## src/rtl/pipeline_hazard_ctrl_if.sv

```systemverilog
`default_nettype none
// ============================================================================
// Module      : pipeline_hazard_ctrl_if
// Description : Bundle between the 5-stage pipeline datapath and its hazard
//               controller.
//               master - pipeline side: drives hazard inputs, receives the
//                        stage enables/clears, the halted flag and counters.
//               slave  - controller side (pipeline_hazard_ctrl).
//               Inputs : ID_rs, ID_rt, ID_use_rs, ID_use_rt, EX_RegWrite,
//                        EX_MemtoReg, EX_WbRegNum, EX_redirect, EX_SYSCALL,
//                        EX_halt_req, resume
//               Outputs: PC_EN, IFID_EN, IFID_CLR, IDEX_EN, IDEX_CLR,
//                        EXMEM_EN, halted, cycle_cnt, stall_cnt, flush_cnt
// Revision    : 1.0 - initial release
// ============================================================================
interface pipeline_hazard_ctrl_if;
  logic [4:0]  ID_rs;
  logic [4:0]  ID_rt;
  logic        ID_use_rs;
  logic        ID_use_rt;
  logic        EX_RegWrite;
  logic        EX_MemtoReg;
  logic [4:0]  EX_WbRegNum;
  logic        EX_redirect;
  logic        EX_SYSCALL;
  logic        EX_halt_req;
  logic        resume;

  logic        PC_EN;
  logic        IFID_EN;
  logic        IFID_CLR;
  logic        IDEX_EN;
  logic        IDEX_CLR;
  logic        EXMEM_EN;
  logic        halted;
  logic [31:0] cycle_cnt;
  logic [31:0] stall_cnt;
  logic [31:0] flush_cnt;

  modport master (
    output ID_rs, ID_rt, ID_use_rs, ID_use_rt, EX_RegWrite, EX_MemtoReg,
           EX_WbRegNum, EX_redirect, EX_SYSCALL, EX_halt_req, resume,
    input  PC_EN, IFID_EN, IFID_CLR, IDEX_EN, IDEX_CLR, EXMEM_EN, halted,
           cycle_cnt, stall_cnt, flush_cnt
  );

  modport slave (
    input  ID_rs, ID_rt, ID_use_rs, ID_use_rt, EX_RegWrite, EX_MemtoReg,
           EX_WbRegNum, EX_redirect, EX_SYSCALL, EX_halt_req, resume,
    output PC_EN, IFID_EN, IFID_CLR, IDEX_EN, IDEX_CLR, EXMEM_EN, halted,
           cycle_cnt, stall_cnt, flush_cnt
  );
endinterface
`default_nettype wire

```

## src/rtl/pipeline_hazard_ctrl.sv

```systemverilog
`default_nettype none
// ============================================================================
// Module      : pipeline_hazard_ctrl
// Description : Hazard / halt controller for a 5-stage pipeline.
//               Detects load-use hazards (one bubble), flushes IF/ID and ID/EX
//               on a redirect resolved in EX, and on a halting syscall lets
//               the syscall drain through two cycles before entering HALT.
//               Keeps saturating cycle, stall and flush counters.
//               Ports : clk - rising-edge clock
//                       rst - asynchronous active-high reset
//                       hz  - pipeline_hazard_ctrl_if.slave (hazard inputs,
//                             stage enables/clears, halted, counters)
// Revision    : 1.0 - initial release
// ============================================================================
module pipeline_hazard_ctrl (
  input  logic                   clk,
  input  logic                   rst,
  pipeline_hazard_ctrl_if.slave  hz
);

  typedef enum logic [1:0] {
    S_RUN    = 2'd0,
    S_DRAIN1 = 2'd1,
    S_DRAIN2 = 2'd2,
    S_HALT   = 2'd3
  } state_t;

  localparam logic [31:0] C_CNT_MAX = 32'hFFFF_FFFF;

  state_t      r_state;
  logic [31:0] r_cycle_cnt;
  logic [31:0] r_stall_cnt;
  logic [31:0] r_flush_cnt;

  logic w_rs_hit;
  logic w_rt_hit;
  logic w_load_use;
  logic w_halt_ev;
  logic w_flush_ev;
  logic w_stall_ev;
  logic w_halt_take;

  logic w_pc_en;
  logic w_ifid_en;
  logic w_ifid_clr;
  logic w_idex_en;
  logic w_idex_clr;
  logic w_exmem_en;

  // A load writing $zero produces nothing to forward-wait on.
  assign w_rs_hit   = hz.ID_use_rs && (hz.ID_rs == hz.EX_WbRegNum);
  assign w_rt_hit   = hz.ID_use_rt && (hz.ID_rt == hz.EX_WbRegNum);
  assign w_load_use = hz.EX_MemtoReg && hz.EX_RegWrite &&
                      (hz.EX_WbRegNum != 5'd0) && (w_rs_hit || w_rt_hit);
  assign w_halt_ev  = hz.EX_SYSCALL && hz.EX_halt_req;

  // Priority in RUN: redirect > halt > load-use.
  assign w_flush_ev  = (r_state == S_RUN) && hz.EX_redirect;
  assign w_halt_take = (r_state == S_RUN) && !hz.EX_redirect && w_halt_ev;
  assign w_stall_ev  = (r_state == S_RUN) && !hz.EX_redirect && !w_halt_ev &&
                       w_load_use;

  always_comb begin
    w_pc_en    = 1'b1;
    w_ifid_en  = 1'b1;
    w_ifid_clr = 1'b0;
    w_idex_en  = 1'b1;
    w_idex_clr = 1'b0;
    w_exmem_en = 1'b1;
    if (rst) begin
      // Keep every stage clocking so the clears zero the pipeline registers.
      w_ifid_clr = 1'b1;
      w_idex_clr = 1'b1;
    end else begin
      case (r_state)
        S_RUN: begin
          if (hz.EX_redirect || w_halt_ev) begin
            w_ifid_clr = 1'b1;
            w_idex_clr = 1'b1;
          end else if (w_load_use) begin
            w_pc_en    = 1'b0;
            w_ifid_en  = 1'b0;
            w_idex_clr = 1'b1;
          end
        end
        S_DRAIN1, S_DRAIN2: begin
          // Front end frozen, bubbles behind the draining syscall.
          w_pc_en    = 1'b0;
          w_ifid_en  = 1'b0;
          w_idex_clr = 1'b1;
        end
        S_HALT: begin
          w_pc_en   = 1'b0;
          w_ifid_en = 1'b0;
          w_idex_en = 1'b0;
        end
        default: begin
          w_pc_en   = 1'b1;
        end
      endcase
    end
  end

  always_ff @(posedge clk or posedge rst) begin
    if (rst) begin
      r_state     <= S_RUN;
      r_cycle_cnt <= 32'd0;
      r_stall_cnt <= 32'd0;
      r_flush_cnt <= 32'd0;
    end else begin
      case (r_state)
        S_RUN:    if (w_halt_take) r_state <= S_DRAIN1;
        S_DRAIN1: r_state <= S_DRAIN2;
        S_DRAIN2: r_state <= S_HALT;
        S_HALT:   if (hz.resume) r_state <= S_RUN;
        default:  r_state <= S_RUN;
      endcase

      if ((r_state != S_HALT) && (r_cycle_cnt != C_CNT_MAX))
        r_cycle_cnt <= r_cycle_cnt + 32'd1;
      if (w_stall_ev && (r_stall_cnt != C_CNT_MAX))
        r_stall_cnt <= r_stall_cnt + 32'd1;
      if (w_flush_ev && (r_flush_cnt != C_CNT_MAX))
        r_flush_cnt <= r_flush_cnt + 32'd1;
    end
  end

  assign hz.PC_EN     = w_pc_en;
  assign hz.IFID_EN   = w_ifid_en;
  assign hz.IFID_CLR  = w_ifid_clr;
  assign hz.IDEX_EN   = w_idex_en;
  assign hz.IDEX_CLR  = w_idex_clr;
  assign hz.EXMEM_EN  = w_exmem_en;
  assign hz.halted    = (r_state == S_HALT);
  assign hz.cycle_cnt = r_cycle_cnt;
  assign hz.stall_cnt = r_stall_cnt;
  assign hz.flush_cnt = r_flush_cnt;

endmodule
`default_nettype wire

```

## src/flat_wrapper.sv

```systemverilog
// flat-port wrapper written by rule: the top's interface ports become plain ports
module pipeline_hazard_ctrl_flat 
  (clk, rst, hz_ID_rs, hz_ID_rt, hz_ID_use_rs, hz_ID_use_rt, hz_EX_RegWrite, hz_EX_MemtoReg, hz_EX_WbRegNum, hz_EX_redirect, hz_EX_SYSCALL, hz_EX_halt_req, hz_resume, hz_PC_EN, hz_IFID_EN, hz_IFID_CLR, hz_IDEX_EN, hz_IDEX_CLR, hz_EXMEM_EN, hz_halted, hz_cycle_cnt, hz_stall_cnt, hz_flush_cnt);
  pipeline_hazard_ctrl_if hz_i ();
  input  logic clk;
  input  logic rst;
  input wire logic [$bits(hz_i.ID_rs)-1:0] hz_ID_rs;
  input wire logic [$bits(hz_i.ID_rt)-1:0] hz_ID_rt;
  input wire logic [$bits(hz_i.ID_use_rs)-1:0] hz_ID_use_rs;
  input wire logic [$bits(hz_i.ID_use_rt)-1:0] hz_ID_use_rt;
  input wire logic [$bits(hz_i.EX_RegWrite)-1:0] hz_EX_RegWrite;
  input wire logic [$bits(hz_i.EX_MemtoReg)-1:0] hz_EX_MemtoReg;
  input wire logic [$bits(hz_i.EX_WbRegNum)-1:0] hz_EX_WbRegNum;
  input wire logic [$bits(hz_i.EX_redirect)-1:0] hz_EX_redirect;
  input wire logic [$bits(hz_i.EX_SYSCALL)-1:0] hz_EX_SYSCALL;
  input wire logic [$bits(hz_i.EX_halt_req)-1:0] hz_EX_halt_req;
  input wire logic [$bits(hz_i.resume)-1:0] hz_resume;
  output wire logic [$bits(hz_i.PC_EN)-1:0] hz_PC_EN;
  output wire logic [$bits(hz_i.IFID_EN)-1:0] hz_IFID_EN;
  output wire logic [$bits(hz_i.IFID_CLR)-1:0] hz_IFID_CLR;
  output wire logic [$bits(hz_i.IDEX_EN)-1:0] hz_IDEX_EN;
  output wire logic [$bits(hz_i.IDEX_CLR)-1:0] hz_IDEX_CLR;
  output wire logic [$bits(hz_i.EXMEM_EN)-1:0] hz_EXMEM_EN;
  output wire logic [$bits(hz_i.halted)-1:0] hz_halted;
  output wire logic [$bits(hz_i.cycle_cnt)-1:0] hz_cycle_cnt;
  output wire logic [$bits(hz_i.stall_cnt)-1:0] hz_stall_cnt;
  output wire logic [$bits(hz_i.flush_cnt)-1:0] hz_flush_cnt;
  assign hz_i.ID_rs = hz_ID_rs;
  assign hz_i.ID_rt = hz_ID_rt;
  assign hz_i.ID_use_rs = hz_ID_use_rs;
  assign hz_i.ID_use_rt = hz_ID_use_rt;
  assign hz_i.EX_RegWrite = hz_EX_RegWrite;
  assign hz_i.EX_MemtoReg = hz_EX_MemtoReg;
  assign hz_i.EX_WbRegNum = hz_EX_WbRegNum;
  assign hz_i.EX_redirect = hz_EX_redirect;
  assign hz_i.EX_SYSCALL = hz_EX_SYSCALL;
  assign hz_i.EX_halt_req = hz_EX_halt_req;
  assign hz_i.resume = hz_resume;
  assign hz_PC_EN = hz_i.PC_EN;
  assign hz_IFID_EN = hz_i.IFID_EN;
  assign hz_IFID_CLR = hz_i.IFID_CLR;
  assign hz_IDEX_EN = hz_i.IDEX_EN;
  assign hz_IDEX_CLR = hz_i.IDEX_CLR;
  assign hz_EXMEM_EN = hz_i.EXMEM_EN;
  assign hz_halted = hz_i.halted;
  assign hz_cycle_cnt = hz_i.cycle_cnt;
  assign hz_stall_cnt = hz_i.stall_cnt;
  assign hz_flush_cnt = hz_i.flush_cnt;
  pipeline_hazard_ctrl u_core (.clk(clk), .rst(rst), .hz(hz_i));
endmodule
```

## config.mk

```make
export PLATFORM = ihp-sg13g2
export DESIGN_NAME = pipeline_hazard_ctrl_flat
export DESIGN_NICKNAME = d
export VERILOG_FILES = /design/src/rtl/pipeline_hazard_ctrl_if.sv /design/src/rtl/pipeline_hazard_ctrl.sv /design/src/flat_wrapper.sv
export SDC_FILE = /design/constraint.sdc
export NUM_CORES = 1
export LEC_CHECK = 0
export CORE_ASPECT_RATIO = 1.75
export CORE_UTILIZATION = 56
export DETAILED_ROUTE_END_ITERATION = 12
export DONT_BUFFER_PORTS = 1
export PLACE_DENSITY_LB_ADDON = 0.12
export SETUP_SLACK_MARGIN = 0.2
export SLEW_MARGIN = 10
export SYNTH_ARGS = -nofsm -noshare
export SYNTH_HDL_FRONTEND = slang
export SYNTH_SLANG_ARGS = --single-unit
```

## constraint.sdc

```tcl
create_clock -name clk -period 1.9 [get_ports clk]
set_clock_uncertainty 0.1 [all_clocks]
set_input_delay 0.095 -clock clk [delete_from_list [all_inputs] [get_ports clk]]
set_output_delay 0.095 -clock clk [all_outputs]
set_load 0.05 [all_outputs]
```

Word level (Yosys, flattened, before mapping)

Index checks and enable logic that the tools add are counted.

Register bits after elaboration: 98
Bits of input ports: 25

Add/sub/neg operators: 3
Eq/ne operators: 11
Mux-type cells: 16
Reduce and logical (&&, ||, !) cells: 23

Operators with widths:

| cell                  | number |
|---|---|
| $add 32x1->32 const B | 3 |
| $ne 32x32->1 const B  | 3 |
| $logic_and 1x1->1     | 14 |
| $mux 1                | 11 |
| $eq 5x5->1            | 2 |
| $pmux 2 s4            | 1 |
| $reduce_bool 5->1     | 1 |
| $eq 2x2->1 const B    | 2 |
| $mux 2                | 2 |
| $ne 2x2->1 const B    | 2 |
| $pmux 1 s2            | 2 |
| $reduce_or 3->1       | 1 |
| $eq 2x1->1 const B    | 1 |
| $logic_not 1->1       | 2 |
| $logic_not 2->1       | 1 |
| $logic_or 1x1->1      | 2 |
| $ne 2x1->1 const B    | 1 |
| $reduce_and 2->1      | 1 |
| $reduce_or 2->1       | 1 |

Depth between registers and ports, before layout

Gate-level depths: netlist of run 1.

Depth in word-level cells: 8
Depth in mapped cells: 9
Depth with buffers taken out: 7

Worst setup path after synthesis of run 1

OpenSTA, ideal clock, no wires.

Path kind: input to output
Start: in rst
End: out hz_PC_EN
Arrival: 2642 ps
Data required time: 1705 ps
Setup slack: -937 ps
Cell stages on the path: 3
Cell sequence: inv_1 nand2_1 buf_1

Cells in the longest elaborated chain, start to end: 1

Ends and longest elaborated chain:

| element     | RTL line           | text |
|---|---|---|
| from (decl) | flat_wrapper.sv:6  | `input logic rst;` |
| $mux 1      | --                 |  |
| to (decl)   | flat_wrapper.sv:18 | `output wire logic [$bits(hz_i.PC_EN)-1:0] hz_PC_EN;` |

Every way passes these cells.

Worst setup path after layout of run 1

Start: reg u_core.r_stall_cnt[11] (netlist: u_core.hz.stall_cnt[11])
End: reg u_core.r_stall_cnt[17] (netlist: u_core.hz.stall_cnt[17])

Cells in the longest elaborated chain, start to end: 2
Elaborated cells between the ends (all ways): 3

Ends and longest elaborated chain:

| element                                               | RTL line                    | text |
|---|---|---|
| from (decl)                                           | pipeline_hazard_ctrl.sv:32  | `logic [31:0] r_stall_cnt;` |
| from (signal assigned)                                | pipeline_hazard_ctrl.sv:122 | `r_stall_cnt <= r_stall_cnt + 32'd1;` |
| branches (longest 2 deep; another with $add 32x1->32) | --                          |  |

Several ways; the timed one is not identified.
A chain may end at the register's enable or synchronous reset.

==> results of run 1 <==
-- cell type report --
type	instances	area, µm²	area share
flip-flops and latches	98	4800	0.463
multi-input cells	327	3660	0.353
repair buffers	124	960	0.0925
clock buffers	17	749	0.0722
inverters	22	125	0.0121
clock inverters	14	76.2	0.00734
tie cells	1	7.26	0.000699
-- metal layers --
layer   global-route usage  vias up  part of all wire
Metal2               0.256     1705              0.60
Metal1                   -     1948                 -
Metal3               0.123       61              0.38
Metal4             0.00161        0             0.023
Metal5                   0        -                 0
-- sequential cells by signal (all words and copies together) (netlist names) --
name,cells
u_core.hz.flush_cnt,32
u_core.r_state,2
u_core.hz.cycle_cnt,32
u_core.hz.stall_cnt,32
-- kinds of logic after synthesis --
logic type                after synthesis  share of synthesized area
other                                   1                   0.000835
AOI/OAI and AO/OA                      25                     0.0273
buffers and inverters                  38                     0.0294
DFF                                    98                      0.552
xor gates and xnor gates               86                      0.144
muxes                                   5                     0.0104
and+or+nand+nor                       211                      0.236
-- tightest hold or removal path, cell delays in order --
cell	delay (ns)
nand2b_1	0.07
or2_1	0.12
nor4_2	0.08
nand4_1	0.06
nand2b_1	0.05
-- power groups by stage --
stage	clock network, mW	logic (mW)	registers [mW]
4_1_cts	1.93	0.777	3.06
6_report	1.90	0.776	3.06
3_5_place_dp	0	0.755	3.08
3_3_place_gp	0	0.741	3.07
2_1_floorplan	0	0.302	3.34
5_1_grt	2.01	0.840	3.07
-- synthesized netlist by cell type, types with 8 or more instances --
cell      count  area [µm²]
a21oi_1      16         145
and2_1       13         118
and3_1        8         102
and4_1       13         189
buf_1        13        94.3
dfrbpq_1     98        4800
inv_1        22         120
nand2_1      37         269
nand2b_1      9        81.6
nand3_1      33         299
nand4_1      28         305
nor2_1       29         210
nor3_1       18         163
nor4_1        8        87.1
xnor2_1      61         885
xor2_1       25         363
-- what timing repair did --
action | CTS | global route
resized for setup | 1 | 3
hold endpoints to repair | 10 | 0
pin swaps | 0 | 3
endpoints found under the setup margin | 1 | 29
hold buffers | 5 | 0
setup buffers | 0 | 6
-- worst min path at each step --
stage / startpoint / end / slack [ns] / cells past startpoint
2_1_floorplan: hz_EX_redirect / u_core.r_state[0]$_DFFE_PP0P_ / 0.13 / 3
3_3_place_gp: rst / u_core.hz.flush_cnt[15]$_DFFE_PP0P_ / 0.15 / 1
3_5_place_dp: rst / u_core.hz.flush_cnt[16]$_DFFE_PP0P_ / 0.15 / 1
4_1_cts: hz_EX_redirect / u_core.hz.stall_cnt[29]$_DFFE_PP0P_ / 0.09 / 5
5_1_grt: hz_EX_redirect / u_core.hz.stall_cnt[29]$_DFFE_PP0P_ / 0.12 / 5
6_report: hz_EX_redirect / u_core.hz.stall_cnt[31]$_DFFE_PP0P_ / 0.11 / 5
==> qor.yml, run 1 <==
pre_cts_ws_ns: 0.157
area_growth_pct: 19.4
internal_power_mw: 4.46
h-tree-depth: 4
period_needed_ns: 1.59
worstReg2RegStart: "u_core.hz.stall_cnt[11]$_DFFE_PP0P_"
rsz0062_at_grt: "false"
remaining_drc_errors: 0
final_common_cell: "buf_1"
dpl.cell_count: 561
synth_area_um2: 8690
post-route-period-util: 0.838
crit_type: "flop to flop"
antennaDiodeCount: 0
cp.required_ns: 1.97
fmax_ghz: 0.628
die_y_um: 200
endpoint_kind: "flop"
synth_top_flop_cell: "dfrbpq_1"
setup_viol_count_final: 0
p_leak_nw: 365
cts.sinks: 98
clk_pin_slew_ns: 0.03
drv_cap: 0
critPathArrivalTime_ns: 1.67
power_mw: 5.73
fin_hold_ws_ns: 0.110
layout-drive-gt1-share: 0.0580
path_buf_inv: 0
wl_per_cell_um: 27.8
mostFrequentLayoutCells: "114 x buf_1, 98 x dfrbpq_1, 61 x xnor2_1, 36 x nand2_1, 35 x inv_1"
hold_viol_final: 0
ant_nets: 0
num_vias: 3714
crit_path_cell_trace: "and3_1 -> nand2_1 -> nor4_2 -> nand4_1 -> xnor2_1"
pwr-share-clk: 0.332
hold_path_class: "input port to flop"
sw_frac_of_total: 0.221
synth_fp_nets: 489
drv_fanout: 1
grt_pass1_vias: 3717
final.setup.tns_ns: 0
wl_metal2_um: 10000
tritoncts: "done"
path_depth: 5
critPathMaxFanout: 8
fin_nets: 616
fin_util: 0.682
tightest_slew_ns: 0.423
seqPwrFrac: 0.533
wl_metal4_um: 381
clk_latency_ns: 0.30
io_buffers: 0
relSlewSlack: 0.831
ios: 128
first_pass_iters: 4
crit_path_end: "u_core.hz.stall_cnt[17]$_DFFE_PP0P_"
power.net_switching_mw: 1.27
antenna_found_initial: 0
yosys_register_bits: 98
worst_slack_ns: 0.308
ys_seq_area_frac: 0.552
via_per_inst: 6.16
r2r_cells: 5
syn_inst: 464
reg2reg_to: "u_core.hz.stall_cnt[17]$_DFFE_PP0P_"
place_area_um2: 9390
drtIter0Drc: 208
cts_inserted_buffers: 17
clockBufferDepth: 2
pwr_density_cell_nw_per_um2: 552
taps: 0
grt_pass1_wl_um: 25900
routed-wl-metal3_um: 6390
gp_congestion: 0.518
cpMaxStageDelayCell: "dfrbpq_1"
run_status: "finished, violations left"
cp_slowest_stage_delay_ns: 0.37
slew_viol_final: 0
yosys_warnings: 1
design_area_um2: 10400
cts_root_buffer: "buf_8"
num-fill-cells: 718
grt_max_degree: 17
grt_usage: 0.0916
dpl.hpwl_um: 13500
worst_path_dominant_cell_family: "simple AND/OR/NAND/NOR gates"
initial_utilization: 0.571
r2r_slack_ns: 0.31
num_rows: 43
final_cells: 603
grt_overflow: 0
ys_types: 30
startpoint_type: "flop"
synth.avg_cell_area_um2: 18.7
power_frac_comb: 0.135
crit_path_start: "u_core.hz.stall_cnt[11]$_DFFE_PP0P_"
wl_um: 16800
peakVddDrop_v: 0.00628
violations: "fanout limit"
die_w_um: 129
core_um2: 15200
dieArea_um2: 25800
No activity file was read; power rests on OpenSTA's default activity.
==> inputs of run 2 (changes only) <==
ABC_AREA = 1   (was not set)
CORE_UTILIZATION = 57   (was 56)
clock period = 1.3 ns   (was 1.9 ns; I/O delays follow)
==> qor.yml, run 2 <==
grt_pass1_vias: 6630  # +78%
fmax_ghz: 0.370  # -41%
p_leak_nw: 266  # -27%
remaining_drc_errors: 0  # unchanged
hold_viol_final: 0  # unchanged
clk_pin_slew_ns: 0.03  # about the same
synth_area_leaders: "dfrbpq_1 47%, nand2_1 12%, xnor2_1 7.4%"
syn_inst: 692  # +49%
r2r_slack_ns: -1.40  # -1.71 ns
cts_root_buffer: "buf_8"
final_common_cell: "buf_1"
synth.avg_cell_area_um2: 14.7  # -21%
yosys.area.top_type: "dfrbpq_1"
top_layer_used: "Metal5"
clk_latency_ns: 0.30  # about the same
antenna_found_initial: 0  # unchanged
cts.sinks: 98  # unchanged
period_needed_ns: 2.70  # +1.11 ns
ios: 128  # unchanged
peakVddDrop_v: 0.00909  # +45%
rsz0062_at_grt: "true"
synthTopCellsByCount: "167 x nand2_1, 98 x dfrbpq_1, 77 x inv_1, 56 x nand3_1, 52 x xnor2_1"
drv_cap: 0  # unchanged
ant_nets: 0  # unchanged
dieArea_um2: 28900  # +12%
die_y_um: 212  # +6.1%
taps: 0  # unchanged
fin_nets: 1192  # +94%
reg2reg_to: "u_core.hz.cycle_cnt[12]$_DFFE_PP0P_"
cpMaxStageDelayCell: "dfrbpq_2"
relSlewSlack: 0.852  # +0.0205
layout-drive-gt1-share: 0.245  # +0.187
drv_fanout: 1  # unchanged
clockBufferDepth: 2  # unchanged
r2r_cells: 23  # +18
ys_seq_area_frac: 0.471  # -0.0816
synth_top_area_share: 0.471  # -0.0816
worstHoldStart: "hz_EX_redirect"
via_per_inst: 6.20  # +0.72%
yosys_register_bits: 98  # unchanged
fin_util: 0.900  # +0.218
tightest_slew_ns: 0.372  # -0.0515 ns
post-route-period-util: 2.08  # +1.24
setup_viol_count_final: 96  # +96
cpMostUsedCell: "nand2_2"
wl_metal2_um: 17000  # +70%
yosysMostFrequentCell: "nand2_1"
hold_depth: 5  # unchanged
grt_overflow: 0  # unchanged
seq_area_um2: 4820  # +0.49%
cts_inserted_buffers: 17  # unchanged
power_mw: 9.67  # +69%
gp_congestion: 0.542  # +4.6%
violations: "fanout limit, setup timing"
core_um2: 17500  # +15%
synth_top_flop_cell: "dfrbpq_1"
fin_hold_ws_ns: 0.0206  # -0.0891 ns
wl_per_cell_um: 27.8  # -0.29%
synth_fp_nets: 717  # +47%
h-tree-depth: 4  # unchanged
crit_type: "flop to flop"
crit_path_cell_trace: "nand2_2 -> nor2b_2 -> nand2_2 -> nor2b_2 -> nand2_2 -> nor2b_2 -> nand2_2 -> nor2b_2 -> buf_1 -> nand4_1 -> nor3_2 -> nand4_1 -> buf_2 -> nor3_2 -> nand4_1 -> buf_2 -> nor3_2 -> nand3_1 -> buf_8 -> nand2_2 -> buf_8 -> nand2_2 -> nand2_1"
worst_slack_ns: -1.40  # -1.71 ns
grt_usage: 0.142  # +0.0508
worstReg2RegStart: "u_core.hz.cycle_cnt[0]$_DFFE_PP0P_"
dpl.hpwl_um: 17700  # +31%
synth_area_um2: 10200  # +17%
first_pass_iters: 5  # +1
grt_pass1_wl_um: 46400  # +79%
pwr_density_cell_nw_per_um2: 613  # +11%
grt_max_degree: 17  # unchanged
startpoint_type: "flop"
crit_path_start: "u_core.hz.cycle_cnt[0]$_DFFE_PP0P_"
initial_utilization: 0.582  # +0.0106
mostFrequentLayoutCells: "383 x buf_1, 102 x nand2_2, 85 x dfrbpq_1, 84 x inv_1, 71 x nand2_1"
hold_path_class: "input port to flop"
tritoncts: "done"
drtIter0Drc: 788  # +280%
min_to: "u_core.hz.flush_cnt[31]$_DFFE_PP0P_"
wl_metal4_um: 4410  # +1100%
wl_um: 32700  # +95%
die_w_um: 136  # +5.4%
yosys_warnings: 1  # unchanged
critPathMaxFanout: 8  # unchanged
io_buffers: 0  # unchanged
ys_types: 29  # -3.3%
routed-wl-metal3_um: 11300  # +77%
cp_slowest_stage_delay_ns: 0.19  # -0.18 ns
critPathArrivalTime_ns: 2.78  # +1.11 ns
area_growth_pct: 54.6
endpoint_kind: "flop"
run_status: "finished, violations left"
num-fill-cells: 482  # -33%
slew_viol_final: 0  # unchanged
multi_input_area_um2: 5100  # +39%
num_vias: 7320  # +97%
num_rows: 46  # +7.0%
antennaDiodeCount: 0  # unchanged
cp.required_ns: 1.37  # -0.60 ns
==> run 2: cell type report <==
type	instances	area share
Inverter	79	0.0295
Sequential cell	98	0.306
Timing Repair Buffer	486	0.288
Clock inverter	14	0.00483
Clock buffer	18	0.0480
Multi-Input combinational cell	484	0.323
Tie cell	1	0.000460
==> run 2: worst max-delay path by stage <==
stage | to | slack (ns) | depth (start not counted)
CTS | u_core.hz.flush_cnt[26]$_DFFE_PP0P_ | -1.01 | 18
global route | u_core.hz.cycle_cnt[12]$_DFFE_PP0P_ | -1.56 | 23
global placement | u_core.hz.flush_cnt[22]$_DFFE_PP0P_ | -0.99 | 17
floorplan | u_core.hz.flush_cnt[10]$_DFFE_PP0P_ | -1.30 | 18
detailed placement | u_core.hz.flush_cnt[23]$_DFFE_PP0P_ | -1.02 | 17
finish | u_core.hz.cycle_cnt[12]$_DFFE_PP0P_ | -1.40 | 23
==> run 2: kinds of logic after synthesis <==
kind of cell | count (synthesis) | share of synthesized area
compound gates | 58 | 0.0530
xor+xnor | 64 | 0.0911
buf+inv | 109 | 0.0832
flops | 98 | 0.471
other cells | 1 | 0.000711
simple gates | 362 | 0.301
==> run 2: repair_timing <==
item / 4_1_cts / 5_1_grt
hold buffers: 4 / 0
setup endpoints to repair: 102 / 102
endpoints found under the hold margin: 16 / 0
setup buffers: 179 / 39
resized for setup: 88 / 100
pin swaps: 32 / 49
==> run 2: through the flow <==
stage                     instance area [µm²]  setup TNS, ns  setup WS [ns]  instances
after global placement                  12300         -84.50         -0.994        926
after CTS                               15000         -89.84          -1.01       1141
final                                   15800        -114.89          -1.40       1180
after global routing                    15800        -131.29          -1.56       1180
after floorplan                         10600        -108.07          -1.30        692
after detailed placement                12300         -88.38          -1.02        926
==> run 2: metal layers <==
metal	up-vias	track usage
Metal2	3399	0.401
Metal4	5	0.0206
Metal1	3294	-
Metal5	-	0
Metal3	622	0.172
==> run 2: power by group <==
part	internal [mW]	total, mW	switching, mW
Combinational	0.972	2.34	1.37
Sequential	4.36	4.47	0.109
Clock	1.88	2.87	0.983
Total	7.21	9.67	2.46
==> run 2: critical path: cells and delay by family, from the launching register on <==
kind	cells	cell delay, ns
simple gates	18	1.68
buf+inv	5	0.59
flops	1	0.19
==> inputs of run 3 (changes only) <==
ABC_AREA = not set   (was 1)
CORE_UTILIZATION = 56   (was 57)
==> qor.yml, run 3 (synthesized netlist as in run 1, its figures left out) <==
ant_nets: 0  # unchanged
slew_viol_final: 0  # unchanged
final.setup.tns_ns: -6.89  # +108.01 ns
violations: "fanout limit, setup timing"
grt_use_metal2: 0.293  # -0.108
grt_pass1_vias: 4240  # -36%
setup_viol_count_final: 87  # -9.4%
critPathMaxFanout: 6  # -2
die_w_um: 129  # -5.1%
cts.sinks: 98  # unchanged
clk_latency_ns: 0.30  # about the same
drv_cap: 0  # unchanged
via_per_inst: 5.91  # -4.8%
cts_root_buffer: "buf_8"
p_leak_nw: 278  # +4.4%
io_buffers: 0  # unchanged
core_um2: 15200  # -13%
final_common_cell: "buf_1"
antennaDiodeCount: 0  # unchanged
startpoint_type: "flop"
num-fill-cells: 590  # +22%
metal4_usage: 0.00214  # -0.0184
critPathArrivalTime_ns: 1.53  # -1.25 ns
pre_cts_ws_ns: -0.126  # +0.897 ns
dpl.cell_count: 648  # -30%
taps: 0  # unchanged
hold_path_class: "input port to flop"
dpl.hpwl_um: 14400  # -18%
post-route-period-util: 1.12  # -0.958
run_status: "finished, violations left"
rsz0062_at_grt: "true"
remaining_drc_errors: 0  # unchanged
initial_utilization: 0.571  # -0.0106
drtIter0Drc: 274  # -65%
endpoint_kind: "flop"
relSlewSlack: 0.869  # +0.0173
num_rows: 43  # -6.5%
wl_um: 19900  # -39%
clk_pin_slew_ns: 0.03  # about the same
cp.required_ns: 1.37  # about the same
period_needed_ns: 1.46  # -1.25 ns
antenna_found_initial: 0  # unchanged
pwr_density_cell_nw_per_um2: 725  # +18%
wl_per_cell_um: 26.7  # -3.9%
first_pass_iters: 4  # -1
place_area_um2: 10400  # -15%
grt_usage: 0.103  # -0.0396
gp_congestion: 0.511  # -5.8%
crit_type: "flop to flop"
design_area_um2: 12300  # -22%
num_vias: 4418  # -40%
die_y_um: 200  # -5.7%
top_usage_layer: "Metal2"
h-tree-depth: 4  # unchanged
clockBufferDepth: 2  # unchanged
tightest_slew_ns: 0.328  # -0.0433 ns
layout-drive-gt1-share: 0.306  # +0.0612
hold_viol_final: 0  # unchanged
final_cells: 748  # -37%
area_growth_pct: 41.7
mostFrequentLayoutCells: "206 x buf_1, 74 x dfrbpq_2, 61 x xnor2_1, 36 x buf_2"
grt_overflow: 0  # unchanged
cts_inserted_buffers: 17  # unchanged
grt_max_degree: 17  # unchanged
drv_fanout: 1  # unchanged
tritoncts: "done"
seq_area_um2: 4940  # +2.3%
peakVddDrop_v: 0.0194  # +110%
ios: 128  # unchanged
grt_pass1_wl_um: 29200  # -37%
worst_slack_ns: -0.159  # +1.25 ns
fin_nets: 760  # -36%
fmax_ghz: 0.685  # +85%
grt.metal3_usage: 0.133  # -0.0389
dieArea_um2: 25800  # -11%
multi_input_area_um2: 3980  # -22%
-- run 3: repair_timing --
item,CTS,global route
pin swaps,43,27
gates resized for setup,64,41
hold endpoints to repair,13,0
endpoints found under the setup margin,101,101
hold buffers,4,0
setup buffers,38,26
-- run 3: final cells by class --
cell class	count	area share
clock buffers	18	0.0614
clock inverters	14	0.00619
inverters	22	0.0108
multi-input cells	327	0.323
flip-flops and latches	98	0.401
tie cells	1	0.000589
repair buffers	268	0.197
-- run 3: path summary, 6_finish.rpt --
| path | end | slack [ns] | cells past startpoint | start |
|---|---|---|---|---|
| min in group asynchronous | u_core.r_state[0]$_DFFE_PP0P_ | 0.24 | 2 | rst |
| min | u_core.hz.flush_cnt[7]$_DFFE_PP0P_ | 0.01 | 4 | hz_EX_redirect |
| min reg2reg | u_core.hz.stall_cnt[11]$_DFFE_PP0P_ | 0.23 | 1 | u_core.hz.stall_cnt[11]$_DFFE_PP0P_ |
| max reg2reg | u_core.hz.flush_cnt[8]$_DFFE_PP0P_ | -0.16 | 9 | u_core.hz.flush_cnt[23]$_DFFE_PP0P_ |
| max in group asynchronous | u_core.hz.cycle_cnt[2]$_DFFE_PP0P_ | 0.40 | 4 | rst |
| max | u_core.hz.flush_cnt[8]$_DFFE_PP0P_ | -0.16 | 9 | u_core.hz.flush_cnt[23]$_DFFE_PP0P_ |
-- run 3: stage by stage --
step | utilization | hold slack, ns | total power, mW
floorplan | - | 0.104 | 5.39
global placement | 0.685 | 0.110 | 5.78
detailed placement | 0.685 | 0.112 | 5.81
CTS | 0.782 | 0.00418 | 8.75
global route | 0.809 | 0.00808 | 9.20
finish | 0.809 | 0.0102 | 8.93
-- run 3: worst max-delay path, stage by stage, from the launching register on --
cell	delay, ns
dfrbpq_2	0.19
and4_1	0.17
nand4_1	0.18
buf_2	0.14
nor3_2	0.12
a21oi_2	0.10
buf_8	0.10
buf_8	0.07
buf_1	0.07
xor2_1	0.09
-- run 3: layer usage --
| metal | wire, µm | share of wire |
|---|---|---|
| Metal5 | 0 | 0 |
| Metal4 | 805 | 0.040 |
| Metal3 | 7070 | 0.35 |
| Metal2 | 12100 | 0.60 |
-- run 3: power by group --
part           switching (mW)  total (mW)  internal [mW]
logic                    1.05        1.63          0.579
clock network           0.907        2.79           1.88
registers              0.0836        4.52           4.43
